[config.mk]
export PLATFORM = asap7
export DESIGN_NAME = vedio_frame_sched
export DESIGN_NICKNAME = d
export VERILOG_FILES = /design/src/rtl/vedio_frame_sched.sv
export SDC_FILE = /design/constraint.sdc
export NUM_CORES = 1
export LEC_CHECK = 0
export ABC_AREA = 0
export BUFFER_PORTS_ARGS = -buffer_cell BUFx2_ASAP7_75t_R
export CORE_MARGIN = 1.2
export CORE_UTILIZATION = 61
export CORNER = BC
export CTS_CLUSTER_DIAMETER = 5
export DETAILED_ROUTE_END_ITERATION = 10
export PLACE_DENSITY = 0.82
export SETUP_SLACK_MARGIN = 20.0
export SLEW_MARGIN = 30
export SYNTH_ARGS = -nofsm -noshare
export SYNTH_HDL_FRONTEND = slang
export SYNTH_SLANG_ARGS = --single-unit
[constraint.sdc]
# times in ps, capacitances in fF
create_clock -name clk -period 255 [get_ports clk]
set_input_delay 25.5 -clock clk [delete_from_list [all_inputs] [get_ports clk]]
set_output_delay 25.5 -clock clk [all_outputs]
set_load 5 [all_outputs]
[src/rtl/vedio_frame_sched.sv]
// Frame-level sequencer: steps src_sel through the sources, counting completed
// destination frames per source, switching only in a shared vertical blank.
module vedio_frame_sched #(
  parameter int SRC_NUM        = 4,
  parameter int SEL_DW         = 2,
  parameter int FRAMES_PER_SRC = 2,
  parameter int FCNT_DW        = 8,
  parameter int TIMEOUT_CLK    = 2_000_000,
  parameter int TOUT_DW        = 32
) (
  input  logic               clk,
  input  logic               rst_n,
  input  logic               start,
  input  logic               abort,
  input  logic               src_vsync,
  input  logic               dst_vsync,
  output logic [SEL_DW-1:0]  src_sel,
  output logic               busy,
  output logic               done,
  output logic               err,
  output logic [FCNT_DW-1:0] frame_cnt,
  output logic [2:0]         state_dbg
);

  typedef enum logic [2:0] {
    S_IDLE     = 3'd0,
    S_WAIT_SOF = 3'd1,
    S_RUN      = 3'd2,
    S_SWITCH   = 3'd3,
    S_DONE     = 3'd4,
    S_ERR      = 3'd5
  } state_t;

  localparam logic [SEL_DW-1:0]  SEL_LAST  = SEL_DW'(SRC_NUM - 1);
  localparam logic [FCNT_DW-1:0] FCNT_MAX  = FCNT_DW'(FRAMES_PER_SRC);
  localparam logic [TOUT_DW-1:0] TOUT_LAST = TOUT_DW'(TIMEOUT_CLK - 1);

  state_t             state, state_nx;
  logic [SEL_DW-1:0]  sel_nx;
  logic [FCNT_DW-1:0] cnt_nx;
  logic [TOUT_DW-1:0] wd, wd_nx;
  logic               src_q, dst_q, dst_qq;
  logic               dst_rise, dst_fall;

  assign dst_rise  = dst_q & ~dst_qq;
  assign dst_fall  = ~dst_q & dst_qq;
  assign state_dbg = state;

  always_comb begin
    state_nx = state;
    sel_nx   = src_sel;
    cnt_nx   = frame_cnt;
    wd_nx    = wd;
    if (abort) begin
      state_nx = S_IDLE;
      wd_nx    = '0;
    end else begin
      case (state)
        S_IDLE, S_DONE, S_ERR: begin
          if (start) begin
            state_nx = S_WAIT_SOF;
            sel_nx   = '0;
            cnt_nx   = '0;
            wd_nx    = '0;
          end
        end
        S_WAIT_SOF, S_RUN, S_SWITCH: begin
          wd_nx = wd + TOUT_DW'(1);
          // A stalled pipeline wins over any vsync event landing in the same cycle.
          if (wd == TOUT_LAST) begin
            state_nx = S_ERR;
            wd_nx    = '0;
          end else if (state == S_WAIT_SOF) begin
            if (dst_rise) begin
              state_nx = S_RUN;
              wd_nx    = '0;
            end
          end else if (state == S_RUN) begin
            if (dst_fall) begin
              cnt_nx = frame_cnt + FCNT_DW'(1);
              wd_nx  = '0;
              if (cnt_nx == FCNT_MAX)
                state_nx = (src_sel == SEL_LAST) ? S_DONE : S_SWITCH;
            end
          end else begin
            // Only move the shared select while both streams sit in blank.
            if (!src_q && !dst_q) begin
              state_nx = S_WAIT_SOF;
              sel_nx   = src_sel + SEL_DW'(1);
              cnt_nx   = '0;
              wd_nx    = '0;
            end
          end
        end
        default: begin
          state_nx = S_IDLE;
          wd_nx    = '0;
        end
      endcase
    end
  end

  always_ff @(posedge clk or negedge rst_n) begin
    if (!rst_n) begin
      state     <= S_IDLE;
      src_sel   <= '0;
      frame_cnt <= '0;
      wd        <= '0;
      src_q     <= 1'b0;
      dst_q     <= 1'b0;
      dst_qq    <= 1'b0;
      busy      <= 1'b0;
      done      <= 1'b0;
      err       <= 1'b0;
    end else begin
      state     <= state_nx;
      src_sel   <= sel_nx;
      frame_cnt <= cnt_nx;
      wd        <= wd_nx;
      src_q     <= src_vsync;
      dst_q     <= dst_vsync;
      dst_qq    <= dst_q;
      busy      <= (state_nx == S_WAIT_SOF) || (state_nx == S_RUN) || (state_nx == S_SWITCH);
      done      <= (state_nx == S_DONE);
      err       <= (state_nx == S_ERR);
    end
  end

endmodule

# Word level (Yosys, flattened, before mapping)
# Index checks and enable logic that the tools add are counted.
[totals] register_bits=51 elab_cells=83
[classes] n_addsub=3 eq_ne=21 muxes=33 n_bitwise=5 reduce_logical=11
[ops] cell="32-bit two-way mux" n=8
[ops] cell="32-bit case mux with 2 select lines" n=1
[ops] cell="8-bit two-way mux" n=6
[ops] cell="32-bit by 1-bit adder with 32-bit output, second input constant" n=1
[ops] cell="32-bit by 21-bit == test with 1-bit output, second input constant" n=1
[ops] cell="3-bit two-way mux" n=10
[ops] cell="8-bit case mux with 2 select lines" n=1
[ops] cell="7-bit AND reduction" n=2
[ops] cell="3-bit by 2-bit == test with 1-bit output, second input constant" n=4
[ops] cell="3-bit == test, second input constant" n=4
[ops] cell="2-bit two-way mux" n=5
[ops] cell="2-bit inequality test, second input constant" n=5
[ops] cell="3-bit inequality test, second input constant" n=3
[ops] cell="8-bit by 1-bit adder with 8-bit output, second input constant" n=1
[ops] cell="8-bit by 2-bit == test with 1-bit output, second input constant" n=1
[ops] cell="3-bit by 1-bit == test with 1-bit output, second input constant" n=2
[ops] cell="3-bit case mux with 2 select lines" n=1
[ops] cell="3-bit OR reduction" n=2
[ops] cell="2-bit case mux with 2 select lines" n=1
[ops] cell="3-bit logical NOT" n=1
[ops] cell="1-bit NOT" n=3
[ops] cell="2-bit by 1-bit adder with 2-bit output, second input constant" n=1
[ops] cell="1-bit bitwise AND" n=2
[ops] cell="2-bit == test, second input constant" n=1
[ops] cell="4 further kinds" n=6

# Logic depth before layout (Yosys ltp)
# Gate-level depths: netlist of run 1.
[depth] word_depth=12 depth_mapped=8 mapped_depth_nobuf=6

# Worst setup path after synthesis of run 1
# OpenSTA, ideal clock, no wires.
[synth_path] path_kind="flip-flop to flip-flop" start="register wd[0]" end="register wd[12]" setup_ps=14.6 arrival_time_ps=211.7 required_time_ps=240.4 setup_slack_ps=28.6 stages_incl_launch_ff=7 path_buffers=1 path_cell_list="DFFASRHQNx1 > OR5x1 > AO21x1 > BUFx3 > OR4x1 > XOR2x2 > AND2x2"
[synth_via] elab_chain_len=7
[synth_lines] element="start, declared" line="41" source="logic [TOUT_DW-1:0] wd, wd_nx;"
[synth_lines] element="start signal, assigned" line="119" source="wd <= wd_nx;"
[synth_lines] element="32-bit by 1-bit adder with 32-bit output" line="68" source="wd_nx = wd + TOUT_DW'(1);"
[synth_lines] element="32-bit two-way mux (on tied branches)" line="87, 79"
[synth_lines] element="32-bit two-way mux" line="78" source="end else if (state == S_RUN) begin"
[synth_lines] element="32-bit two-way mux" line="73" source="end else if (state == S_WAIT_SOF) begin"
[synth_lines] element="32-bit two-way mux (*)" line="70" source="if (wd == TOUT_LAST) begin"
[synth_lines] element="32-bit case mux with 2 select lines (*)" line="58" source="case (state)"
[synth_lines] element="32-bit two-way mux (*)" line="54" source="if (abort) begin"
# Mark *: on every way between the ends. The rest lies on a longest branch, timed or not.
# A chain may end at the register's enable or synchronous reset.

# Worst setup path in the final report of run 1
[layout_path] start="register wd[8]" end="register wd[25]"
# Same word-level chain as after synthesis.

==> qor.tcl, run 1 <==
set qor(grt_max_degree) 52
set qor(yosysWarnings) 1
set qor(post_synth_inst_count) 304
set qor(gp_congestion) 0.583
set qor(cts_tree) {done}
set qor(detail_route.wl_per_cell_um) 1.75
set qor(wl_um) 809
set qor(max_slew.worst_pin.slew_ps) 196
set qor(initial_drc_count) 126
set qor(hpwl_after_dpl_um) 574
set qor(yosys_register_bits) 51
set qor(final_core_utilization_pct) 76.0
set qor(post_synth_cell_types) 36
set qor(cts_root_buf) {BUFx2_ASAP7_75t_R}
set qor(rr_startpoint) {wd[8]}
set qor(fin_hold_ws_ps) 2.32
set qor(numClockSinks) 51
set qor(holdCritPathClass) {in2async}
set qor(path_class) {reg2reg}
set qor(multi_input_comb_area_um2) 21.8
set qor(drtAntennaViolNets) 0
set qor(cts-htree-levels) 2
set qor(die-height_um) 10.9
set qor(vdd.ir_drop.worst_uv) 3380
set qor(start_kind) {flip-flop}
set qor(place_ws_ps) 20.5
set qor(final-seq-area_um2) 19.3
set qor(crit_fanout) 7
set qor(chipWidth_um) 10.9
set qor(synth_area_per_cell_um2) 0.144
set qor(grt_pass1_vias) 2994
set qor(worst-r2r-cell-count) 7
set qor(p_leak_nw) 26.3
set qor(start_util_pct) 64.1
set qor(coreArea_um2) 68.2
set qor(timing.final.hold_violations) 0
set qor(clkSlewWorstSetupHoldPaths_ps) 31
set qor(die_area_um2) 118
set qor(num-fill-cells) 365
set qor(clk_path_buf_depth) 2
set qor(r2r_slack_ps) 20
set qor(drt-pass1-iter-count) 3
set qor(fin_ws_ps) 20.2
set qor(final_net_count) 408
set qor(critical_path_arrival_ps) 263
set qor(worst_setup_path_end_kind) {flip-flop}
set qor(layout_common_cells) {51 x DFFASRHQNx1_ASAP7_75t_R, 51 x TIEHIx1_ASAP7_75t_R, 36 x INVx1_ASAP7_75t_R, 31 x BUFx2_ASAP7_75t_R}
set qor(drive_above_1_share_pct) 31.8
set qor(timing.rr.end) {wd[25]}
set qor(placementRows) 30
set qor(slew_violations) 0
set qor(detail_route.vias_per_cell) 6.94
set qor(fin_crit_sh_pct) 92.1
set qor(inserted_clock_buffers) 5
set qor(number_of_i_o_port_buffers) 21
set qor(status) {finished, final reports clean}
set qor(worstPathRequired_ps) 283
set qor(drv.max_cap_violation_count) 0
set qor(syn2layout_area_growth_pct) 18.6
set qor(worst_slew_margin_rel_pct) 38.8
set qor(drt_drc_violations_left) 0
set qor(power_per_cell_area_mw_per_mm2) 7970
set qor(routed-via-count) 3213
set qor(finalClockSkew_ps) 5.09
set qor(finalCriticalPeriod_ps) 235
set qor(setup_viol_count_final) 0
set qor(grt_setup_unrepaired) {yes}
set qor(post_synthesis_cell_area_um2) 43.7
set qor(setup_tns_final_ps) 0
set qor(grt.total_usage_pct) 8.38
set qor(grt_overflow) 0
set qor(seq_area_frac_synth_pct) 44.2
set qor(num_antenna_cells) 0
set qor(boundaryPins) 22
set qor(worstSkewPairLatency_ps) 42
set qor(max_freq_mhz) 4260
set qor(grt_first_pass_wirelength_um) 1350
==> worst max-delay path by stage <==
stage | from | to | slack, ps | cells past startpoint
floorplan | wd[0] | wd[12] | 29 | 6
global placement | state_dbg[0] | frame_cnt[1] | 22 | 6
detailed placement | wd[1] | frame_cnt[1] | 21 | 6
CTS | wd[8] | wd[25] | 20 | 7
global route | wd[8] | wd[25] | 18 | 7
finish | wd[8] | wd[25] | 20 | 7
==> registers in the layout (all words and copies together), names as in the netlist <==
name	count
frame_cnt	8
wd	32
dst_qq	1
err	1
state_dbg	3
busy	1
src_q	1
done	1
dst_q	1
src_sel	2
==> worst max-delay path, cell delays in order (launching register included) <==
cell and delay, ps:
DFFASRHQNx1_ASAP7_75t_R 49, BUFx3_ASAP7_75t_R 18, OR5x1_ASAP7_75t_R 42, OR4x1_ASAP7_75t_R 34, NOR2x2_ASAP7_75t_R 16, AND2x4_ASAP7_75t_R 22
AO31x2_ASAP7_75t_R 17, AND3x2_ASAP7_75t_R 20
==> Yosys cell counts (all sizes together) <==
library cell / instances / area, µm²
AOI21: 4 / 0.467
NOR2: 15 / 1.43
OR4: 10 / 1.02
OA21: 9 / 0.919
OAI21: 11 / 1.28
XOR2: 5 / 0.802
XNOR2: 1 / 0.160
BUF: 13 / 1.22
AO22: 4 / 0.583
DFFASRHQN: 51 / 19.3
AND5: 2 / 0.408
OR5: 6 / 0.700
AO31: 6 / 1.40
AO221: 2 / 0.292
TIEHI: 1 / 0.0437
AO211: 1 / 0.233
AND4: 9 / 0.919
OR3: 17 / 1.49
OR2: 8 / 0.700
NAND2: 12 / 1.11
AO21: 25 / 2.20
OA211: 9 / 1.05
AND2: 15 / 1.37
NAND3: 1 / 0.160
INV: 38 / 1.72
AND3: 27 / 2.39
NOR3: 2 / 0.321
==> through the flow <==
step                      total power, W  instance area, µm²  cells
final                           0.000413                51.8    463
after global placement          0.000252                49.7    441
after global routing            0.000426                51.8    463
after detailed placement        0.000253                49.7    441
after CTS                       0.000410                51.1    457
after floorplan                 0.000238                45.9    354
==> layout make-up <==
cell class | instances | area share (%)
inverter | 38 | 3.32
tie | 51 | 4.30
multi-input combinational | 204 | 42.0
timing repair buffer | 51 | 8.24
tap | 60 | 3.37
sequential | 51 | 37.3
clock buffer | 8 | 1.52
==> repair_timing <==
item                                    CTS  global route
hold buffers                              4             0
pin swaps                                 3             8
setup buffers                             3             4
endpoints found under the hold margin     2             0
endpoints found under the setup margin   19            21
resized for setup                         1             3
cloned                                    1             2
==> routing by layer <==
layer / wire length (µm) / global-route usage [%]
M4: 65 / 1.63
M2: 277 / 17.9
M7: 0 / 0
M3: 453 / 18.9
M6: 0 / 0
M5: 14 / 1.86
==> power by group <==
| group | switching (W) | internal (W) | total (W) |
|---|---|---|---|
| Sequential | 0.00000479 | 0.000176 | 0.000181 |
| Combinational | 0.0000459 | 0.0000273 | 0.0000732 |
| Clock | 0.0000917 | 0.0000671 | 0.000159 |
| Total | 0.000142 | 0.000271 | 0.000413 |
==> cells by family after synthesis <==
family	share of synthesized area (%)
buf+inv	6.74
other cells	0.100
flops	44.2
simple gates	27.5
compound gates	19.3
xor+xnor	2.20
Note: power is estimated with default switching activity, not from simulation.
==> run 2: changes to the inputs <==
--- a/config.mk
+++ b/config.mk
@@ -7,7 +7,6 @@
 export LEC_CHECK = 0
 export ABC_AREA = 0
 export BUFFER_PORTS_ARGS = -buffer_cell BUFx2_ASAP7_75t_R
-export CORE_MARGIN = 1.2
 export CORE_UTILIZATION = 61
 export CORNER = BC
 export CTS_CLUSTER_DIAMETER = 5
==> qor.tcl, run 2 (same netlist as run 1, synthesis figures left out) <==
set qor(critical_path_arrival_ps) 273 ;# was 263 ps
set qor(start_kind) {flip-flop} ;# unchanged
set qor(r2r_slack_ps) 24 ;# was 20 ps
set qor(grt_overflow) 0 ;# unchanged
set qor(slew_violations) 0 ;# unchanged
set qor(initial_drc_count) 106 ;# was 126
set qor(start_util_pct) 62.0 ;# was 64.1%
set qor(largest-register) {wd} ;# unchanged
set qor(status) {finished, final reports clean} ;# unchanged
set qor(drtAntennaViolNets) 0 ;# unchanged
set qor(drt_drc_violations_left) 0 ;# unchanged
set qor(detail_route.vias_per_cell) 6.76 ;# was 6.94
set qor(timing.rr.end) {wd[12]} ;# was wd[25]
set qor(worst_setup_path_end_kind) {flip-flop} ;# unchanged
set qor(worstPathRequired_ps) 297 ;# was 283 ps
set qor(grt_setup_unrepaired) {no} ;# was yes
set qor(power_per_cell_area_mw_per_mm2) 8000 ;# was 7970 mW/mm²
set qor(grt_max_degree) 52 ;# unchanged
set qor(clk_path_buf_depth) 2 ;# unchanged
set qor(finalCriticalPeriod_ps) 231 ;# was 235 ps
set qor(vdd.ir_drop.worst_uv) 3540 ;# was 3380 µV
set qor(path_class) {reg2reg} ;# unchanged
set qor(die-height_um) 10.5 ;# was 10.9 µm
set qor(timing.critical_path.slowest_cell_delay_ps) 49 ;# about the same
set qor(final_net_count) 410 ;# was 408
set qor(gp_congestion) 0.565 ;# was 0.583
set qor(worstSkewPairLatency_ps) 43 ;# was 42 ps
set qor(fin_crit_sh_pct) 90.5 ;# was 92.1%
set qor(number_of_i_o_port_buffers) 21 ;# unchanged
set qor(worst_path_dominant_cell_family) {simple AND/OR/NAND/NOR gates} ;# unchanged
set qor(grt_pass1_vias) 2837 ;# was 2,994
set qor(cp_num_buf_inv) 1 ;# unchanged
set qor(crit_start) {wd[21]} ;# was wd[8]
set qor(wl_um) 749 ;# was 809 µm
set qor(final_core_utilization_pct) 73.6 ;# was 76.0%
set qor(cts-htree-levels) 2 ;# unchanged
set qor(max_slew.worst_pin.slew_ps) 180 ;# was 196 ps
set qor(chipWidth_um) 10.5 ;# was 10.9 µm
set qor(setup_viol_count_final) 0 ;# unchanged
set qor(timing.final.hold_violations) 0 ;# unchanged
set qor(syn2layout_area_growth_pct) 18.6 ;# about the same
set qor(finalClockSkew_ps) 4.49 ;# was 5.09 ps
set qor(worst_slew_margin_rel_pct) 43.8 ;# was 38.8%
set qor(layout_common_cells) {51 x DFFASRHQNx1_ASAP7_75t_R, 51 x TIEHIx1_ASAP7_75t_R, 36 x INVx1_ASAP7_75t_R, 31 x BUFx2_ASAP7_75t_R, 29 x BUFx3_ASAP7_75t_R} ;# was 51 x DFFASRHQNx1_ASAP7_75t_R, 51 x TIEHIx1_ASAP7_75t_R, 36 x INVx1_ASAP7_75t_R, 31 x BUFx2_ASAP7_75t_R
set qor(drv.max_cap_violation_count) 0 ;# unchanged
set qor(inserted_clock_buffers) 5 ;# unchanged
set qor(clkSlewWorstSetupHoldPaths_ps) 35 ;# was 31 ps
set qor(crit_cells) 7 ;# unchanged
set qor(worstSetupEndpoint) {wd[12]} ;# was wd[25]
set qor(cts_root_buf) {BUFx2_ASAP7_75t_R} ;# unchanged
set qor(setup_tns_final_ps) 0 ;# unchanged
set qor(dp_cells) 442 ;# was 441
set qor(largest_reg_flops) 32 ;# unchanged
set qor(grt.total_usage_pct) 8.58 ;# was 8.38%
set qor(routed-via-count) 3157 ;# was 3,213
set qor(rr_startpoint) {wd[21]} ;# was wd[8]
set qor(crit_slowest_cell) {DFFASRHQNx1_ASAP7_75t_R} ;# unchanged
set qor(drive_above_1_share_pct) 32.8 ;# was 31.8%
set qor(placementRows) 31 ;# was 30
set qor(hpwl_after_dpl_um) 551 ;# was 574 µm
set qor(detail_route.wl_per_cell_um) 1.60 ;# was 1.75 µm
set qor(worst-r2r-cell-count) 7 ;# unchanged
set qor(p_leak_nw) 26.5 ;# was 26.3 nW
set qor(crit_fanout) 15 ;# was 7
set qor(coreArea_um2) 70.5 ;# was 68.2 µm²
set qor(num_antenna_cells) 0 ;# unchanged
set qor(numClockSinks) 51 ;# unchanged
set qor(drt-pass1-iter-count) 3 ;# unchanged
set qor(crit_path_cell_trace) {AND4x1 -> AND5x1 -> AND5x2 -> AOI21x1 -> AO21x2 -> BUFx6f -> AND2x2} ;# was BUFx3 -> OR5x1 -> OR4x1 -> NOR2x2 -> AND2x4 -> AO31x2 -> AND3x2
set qor(cts_tree) {done} ;# unchanged
set qor(num-fill-cells) 361 ;# was 365
set qor(boundaryPins) 22 ;# unchanged
set qor(die_area_um2) 110 ;# was 118 µm²
set qor(holdCritPathClass) {in2async} ;# unchanged
set qor(finalNonFillerCells) 467 ;# was 463
set qor(max_freq_mhz) 4330 ;# was 4260 MHz
set qor(grt_first_pass_wirelength_um) 1260 ;# was 1350 µm
[run 2: worst register-to-register path, stage delays in order (launching register included)]
cell,delay [ps]
DFFASRHQNx1_ASAP7_75t_R,49
AND4x1_ASAP7_75t_R,24
AND5x1_ASAP7_75t_R,32
AND5x2_ASAP7_75t_R,37
AOI21x1_ASAP7_75t_R,12
AO21x2_ASAP7_75t_R,33
BUFx6f_ASAP7_75t_R,27
AND2x2_ASAP7_75t_R,17
[run 2: worst min-delay path by stage]
stage,from,end,cells past startpoint
after CTS,dst_vsync,dst_q,3
after detailed placement,dst_vsync,dst_q,1
final,rst_n,frame_cnt[5],1
after floorplan,rst_n,busy,0
after global routing,dst_vsync,dst_q,3
after global placement,dst_vsync,dst_q,1
[run 2: report_power, final]
group	total, W	switching [W]	internal [W]
combinational	0.0000727	0.0000452	0.0000275
sequential	0.000181	0.00000473	0.000176
clock	0.000161	0.000101	0.0000599
[run 2: metrics by stage]
| stage | total power [W] | instance area (µm²) | worst slack (ps) | hold slack, ps |
|---|---|---|---|---|
| after floorplan | 0.000238 | 45.9 | 28.6 | 8.60 |
| after global placement | 0.000253 | 49.7 | 25.0 | 26.6 |
| after detailed placement | 0.000253 | 49.7 | 22.1 | 26.6 |
| after CTS | 0.000412 | 50.7 | 20.7 | 1.33 |
| after global routing | 0.000429 | 51.9 | 19.1 | 0.273 |
| final | 0.000415 | 51.9 | 24.1 | 1.93 |
[run 2: area by class of cell]
class	count	area, µm²	share of cell area [%]
Tie cell	51	2.23	4.30
Tap cell	62	1.81	3.49
Timing Repair Buffer	56	4.58	8.83
Sequential cell	51	19.3	37.3
Multi-Input combinational cell	201	21.4	41.3
Inverter	38	1.72	3.32
Clock inverter	2	0.175	0.337
Clock buffer	6	0.598	1.15
[run 2: repair_timing]
action	in CTS	in global routing
setup buffers	0	12
endpoints found under the setup margin	7	27
pin swaps	0	2
resized for setup	1	1
hold buffers	4	1
endpoints found under the hold margin	2	1
[run 2: layer usage]
metal | wire (µm) | global-route usage [%] | up-vias
M4 | 67 | 1.80 | 21
M3 | 398 | 19.2 | 189
M2 | 267 | 19.0 | 1735
M5 | 15 | 1.41 | 0
M6 | 0 | 0 | 0
M7 | 0 | 0 | -
M1 | - | - | 1212
==> run 3: changes to the inputs <==
--- a/config.mk
+++ b/config.mk
@@ -7,11 +7,11 @@
 export LEC_CHECK = 0
 export ABC_AREA = 0
 export BUFFER_PORTS_ARGS = -buffer_cell BUFx2_ASAP7_75t_R
-export CORE_UTILIZATION = 61
+export CORE_UTILIZATION = 45
 export CORNER = BC
 export CTS_CLUSTER_DIAMETER = 5
 export DETAILED_ROUTE_END_ITERATION = 10
-export PLACE_DENSITY = 0.82
+export RECOVER_POWER = 100
 export SETUP_SLACK_MARGIN = 20.0
 export SLEW_MARGIN = 30
 export SYNTH_ARGS = -nofsm -noshare
==> qor.tcl, run 3 (same netlist as run 1, synthesis figures left out) <==
set qor(status) {finished, final reports clean} ;# unchanged
set qor(worst-r2r-cell-count) 7 ;# unchanged
set qor(path_class) {reg2reg} ;# unchanged
set qor(slew_violations) 0 ;# unchanged
set qor(initial_drc_count) 82 ;# was 106
set qor(boundaryPins) 22 ;# unchanged
set qor(worstSkewPairLatency_ps) 42 ;# was 43 ps
set qor(vdd.ir_drop.worst_uv) 2430 ;# was 3540 µV
set qor(routed-via-count) 3051 ;# was 3,157
set qor(drive_above_1_share_pct) 31.7 ;# was 32.8%
set qor(finalClockSkew_ps) 5.46 ;# was 4.49 ps
set qor(grt_max_degree) 52 ;# unchanged
set qor(finalCriticalPeriod_ps) 243 ;# was 231 ps
set qor(num-fill-cells) 536 ;# was 361
set qor(numClockSinks) 51 ;# unchanged
set qor(post-route-cell-area_um2) 52.3 ;# was 51.9 µm²
set qor(chipWidth_um) 11.9 ;# was 10.5 µm
set qor(clk_path_buf_depth) 2 ;# unchanged
set qor(cts-htree-levels) 2 ;# unchanged
set qor(fin_crit_sh_pct) 95.1 ;# was 90.5%
set qor(r2r_slack_ps) 12 ;# was 24 ps
set qor(timing.final.hold_violations) 0 ;# unchanged
set qor(grt_setup_unrepaired) {yes} ;# was no
set qor(start_kind) {flip-flop} ;# unchanged
set qor(grt_pass1_vias) 2851 ;# was 2,837
set qor(gp_congestion) 0.540 ;# was 0.565
set qor(timing.rr.end) {wd[27]} ;# was wd[12]
set qor(largest_reg_flops) 32 ;# unchanged
set qor(placed_area_um2) 50.0 ;# was 49.7 µm²
set qor(cts_tree) {done} ;# unchanged
set qor(drt-pass1-iter-count) 4 ;# was 3
set qor(num_antenna_cells) 0 ;# unchanged
set qor(worst_setup_path_end_kind) {flip-flop} ;# unchanged
set qor(drtAntennaViolNets) 0 ;# unchanged
set qor(worst_slew_margin_rel_pct) 39.8 ;# was 43.8%
set qor(largest-register) {wd} ;# unchanged
set qor(max_freq_mhz) 4120 ;# was 4330 MHz
set qor(power_per_cell_area_mw_per_mm2) 7770 ;# was 8000 mW/mm²
set qor(inserted_clock_buffers) 5 ;# unchanged
set qor(drt_drc_violations_left) 0 ;# unchanged
set qor(grt.total_usage_pct) 6.92 ;# was 8.58%
set qor(p_leak_nw) 26.7 ;# was 26.5 nW
set qor(critical_path_arrival_ps) 281 ;# was 273 ps
set qor(hpwl_after_dpl_um) 559 ;# was 551 µm
set qor(syn2layout_area_growth_pct) 19.5 ;# was 18.6%
set qor(layout_common_cells) {51 x DFFASRHQNx1_ASAP7_75t_R, 51 x TIEHIx1_ASAP7_75t_R, 38 x INVx1_ASAP7_75t_R, 37 x BUFx2_ASAP7_75t_R, 27 x BUFx3_ASAP7_75t_R} ;# was 51 x DFFASRHQNx1_ASAP7_75t_R, 51 x TIEHIx1_ASAP7_75t_R, 36 x INVx1_ASAP7_75t_R, 31 x BUFx2_ASAP7_75t_R, 29 x BUFx3_ASAP7_75t_R
set qor(crit_fanout) 28 ;# was 15
set qor(die-height_um) 11.9 ;# was 10.5 µm
set qor(detail_route.wl_per_cell_um) 1.59 ;# was 1.60 µm
set qor(cts_root_buf) {BUFx2_ASAP7_75t_R} ;# unchanged
set qor(placementRows) 36 ;# was 31
set qor(start_util_pct) 45.8 ;# was 62.0%
set qor(wl_um) 764 ;# was 749 µm
set qor(rr_startpoint) {wd[8]} ;# was wd[21]
set qor(worstPathRequired_ps) 294 ;# was 297 ps
set qor(setup_tns_final_ps) 0 ;# unchanged
set qor(grt_first_pass_wirelength_um) 1270 ;# was 1260 µm
set qor(final-seq-area_um2) 19.3 ;# unchanged
set qor(setup_viol_count_final) 0 ;# unchanged
set qor(coreArea_um2) 95.5 ;# was 70.5 µm²
set qor(clkSlewWorstSetupHoldPaths_ps) 33 ;# was 35 ps
set qor(grt_overflow) 0 ;# unchanged
set qor(die_area_um2) 141 ;# was 110 µm²
set qor(number_of_i_o_port_buffers) 21 ;# unchanged
set qor(max_slew.worst_pin.slew_ps) 193 ;# was 180 ps
set qor(detail_route.vias_per_cell) 6.37 ;# was 6.76
set qor(drv.max_cap_violation_count) 0 ;# unchanged
set qor(final_net_count) 412 ;# was 410
set qor(holdCritPathClass) {in2async} ;# unchanged
set qor(multi_input_comb_area_um2) 21.4 ;# about the same
-- run 3: cell types whose count changed in the layout (fill, tap and decap cells not counted), sizes merged --
cell / change
BUF: +4
INV: -2
-- run 3: stage by stage --
stage	utilization (%)	total power (W)	hold slack [ps]	setup WS (ps)	std cells
global placement	52.4	0.000253	26.6	21.1	453
detailed placement	52.4	0.000253	26.6	18.3	453
finish	54.7	0.000406	0.620	12.4	479
global route	54.7	0.000423	0.816	9.62	479
CTS	53.6	0.000407	1.58	20.5	466
floorplan	-	0.000238	8.60	28.6	354
-- run 3: critical path, stage by stage (launching register included) --
cell                     delay, ps
DFFASRHQNx1_ASAP7_75t_R         47
AND4x1_ASAP7_75t_R              23
AND5x1_ASAP7_75t_R              32
AND5x2_ASAP7_75t_R              36
AOI21x1_ASAP7_75t_R             11
AO21x1_ASAP7_75t_R              27
BUFx12f_ASAP7_75t_R             21
OA211x2_ASAP7_75t_R             34
-- run 3: layer usage --
metal / share of wire, % / wire length, µm / track usage (%) / vias to the layer above
M1: - / - / - / 1216
M2: 38 / 291 / 15.3 / 1705
M3: 53 / 404 / 15.1 / 113
M4: 6.7 / 51 / 1.45 / 17
M5: 2.1 / 16 / 1.72 / 0
M6: 0 / 0 / 0 / 0
M7: 0 / 0 / 0 / -
-- run 3: timing repair --
action / CTS / global route
endpoints found under the setup margin: 9 / 17
gates resized for setup: 1 / 1
hold buffers: 4 / 0
pin swaps: 0 / 6
setup buffers: 1 / 13
hold endpoints to repair: 2 / 0
-- run 3: worst max-delay path by stage --
stage | start | endpoint | cells past startpoint
after floorplan | wd[0] | wd[12] | 6
after global placement | wd[2] | frame_cnt[1] | 6
after detailed placement | wd[2] | frame_cnt[1] | 6
after CTS | wd[26] | wd[22] | 7
after global routing | state_dbg[1] | wd[22] | 7
final | wd[8] | wd[27] | 7
-- run 3: cell type report --
| class | count | area share [%] |
|---|---|---|
| clock buffer | 8 | 1.42 |
| inverter | 38 | 3.18 |
| multi-input combinational | 201 | 40.9 |
| sequential | 51 | 37.0 |
| tap | 72 | 4.02 |
| tie | 51 | 4.27 |
| timing repair buffer | 58 | 9.21 |
-- run 3: power breakdown --
group | leakage, nW | switching [W] | total [W] | internal [W]
combinational | 21.0 | 0.0000438 | 0.0000702 | 0.0000263
clock | 0.533 | 0.0000912 | 0.000154 | 0.0000633
sequential | 5.16 | 0.00000500 | 0.000181 | 0.000176
total | 26.7 | 0.000140 | 0.000406 | 0.000266
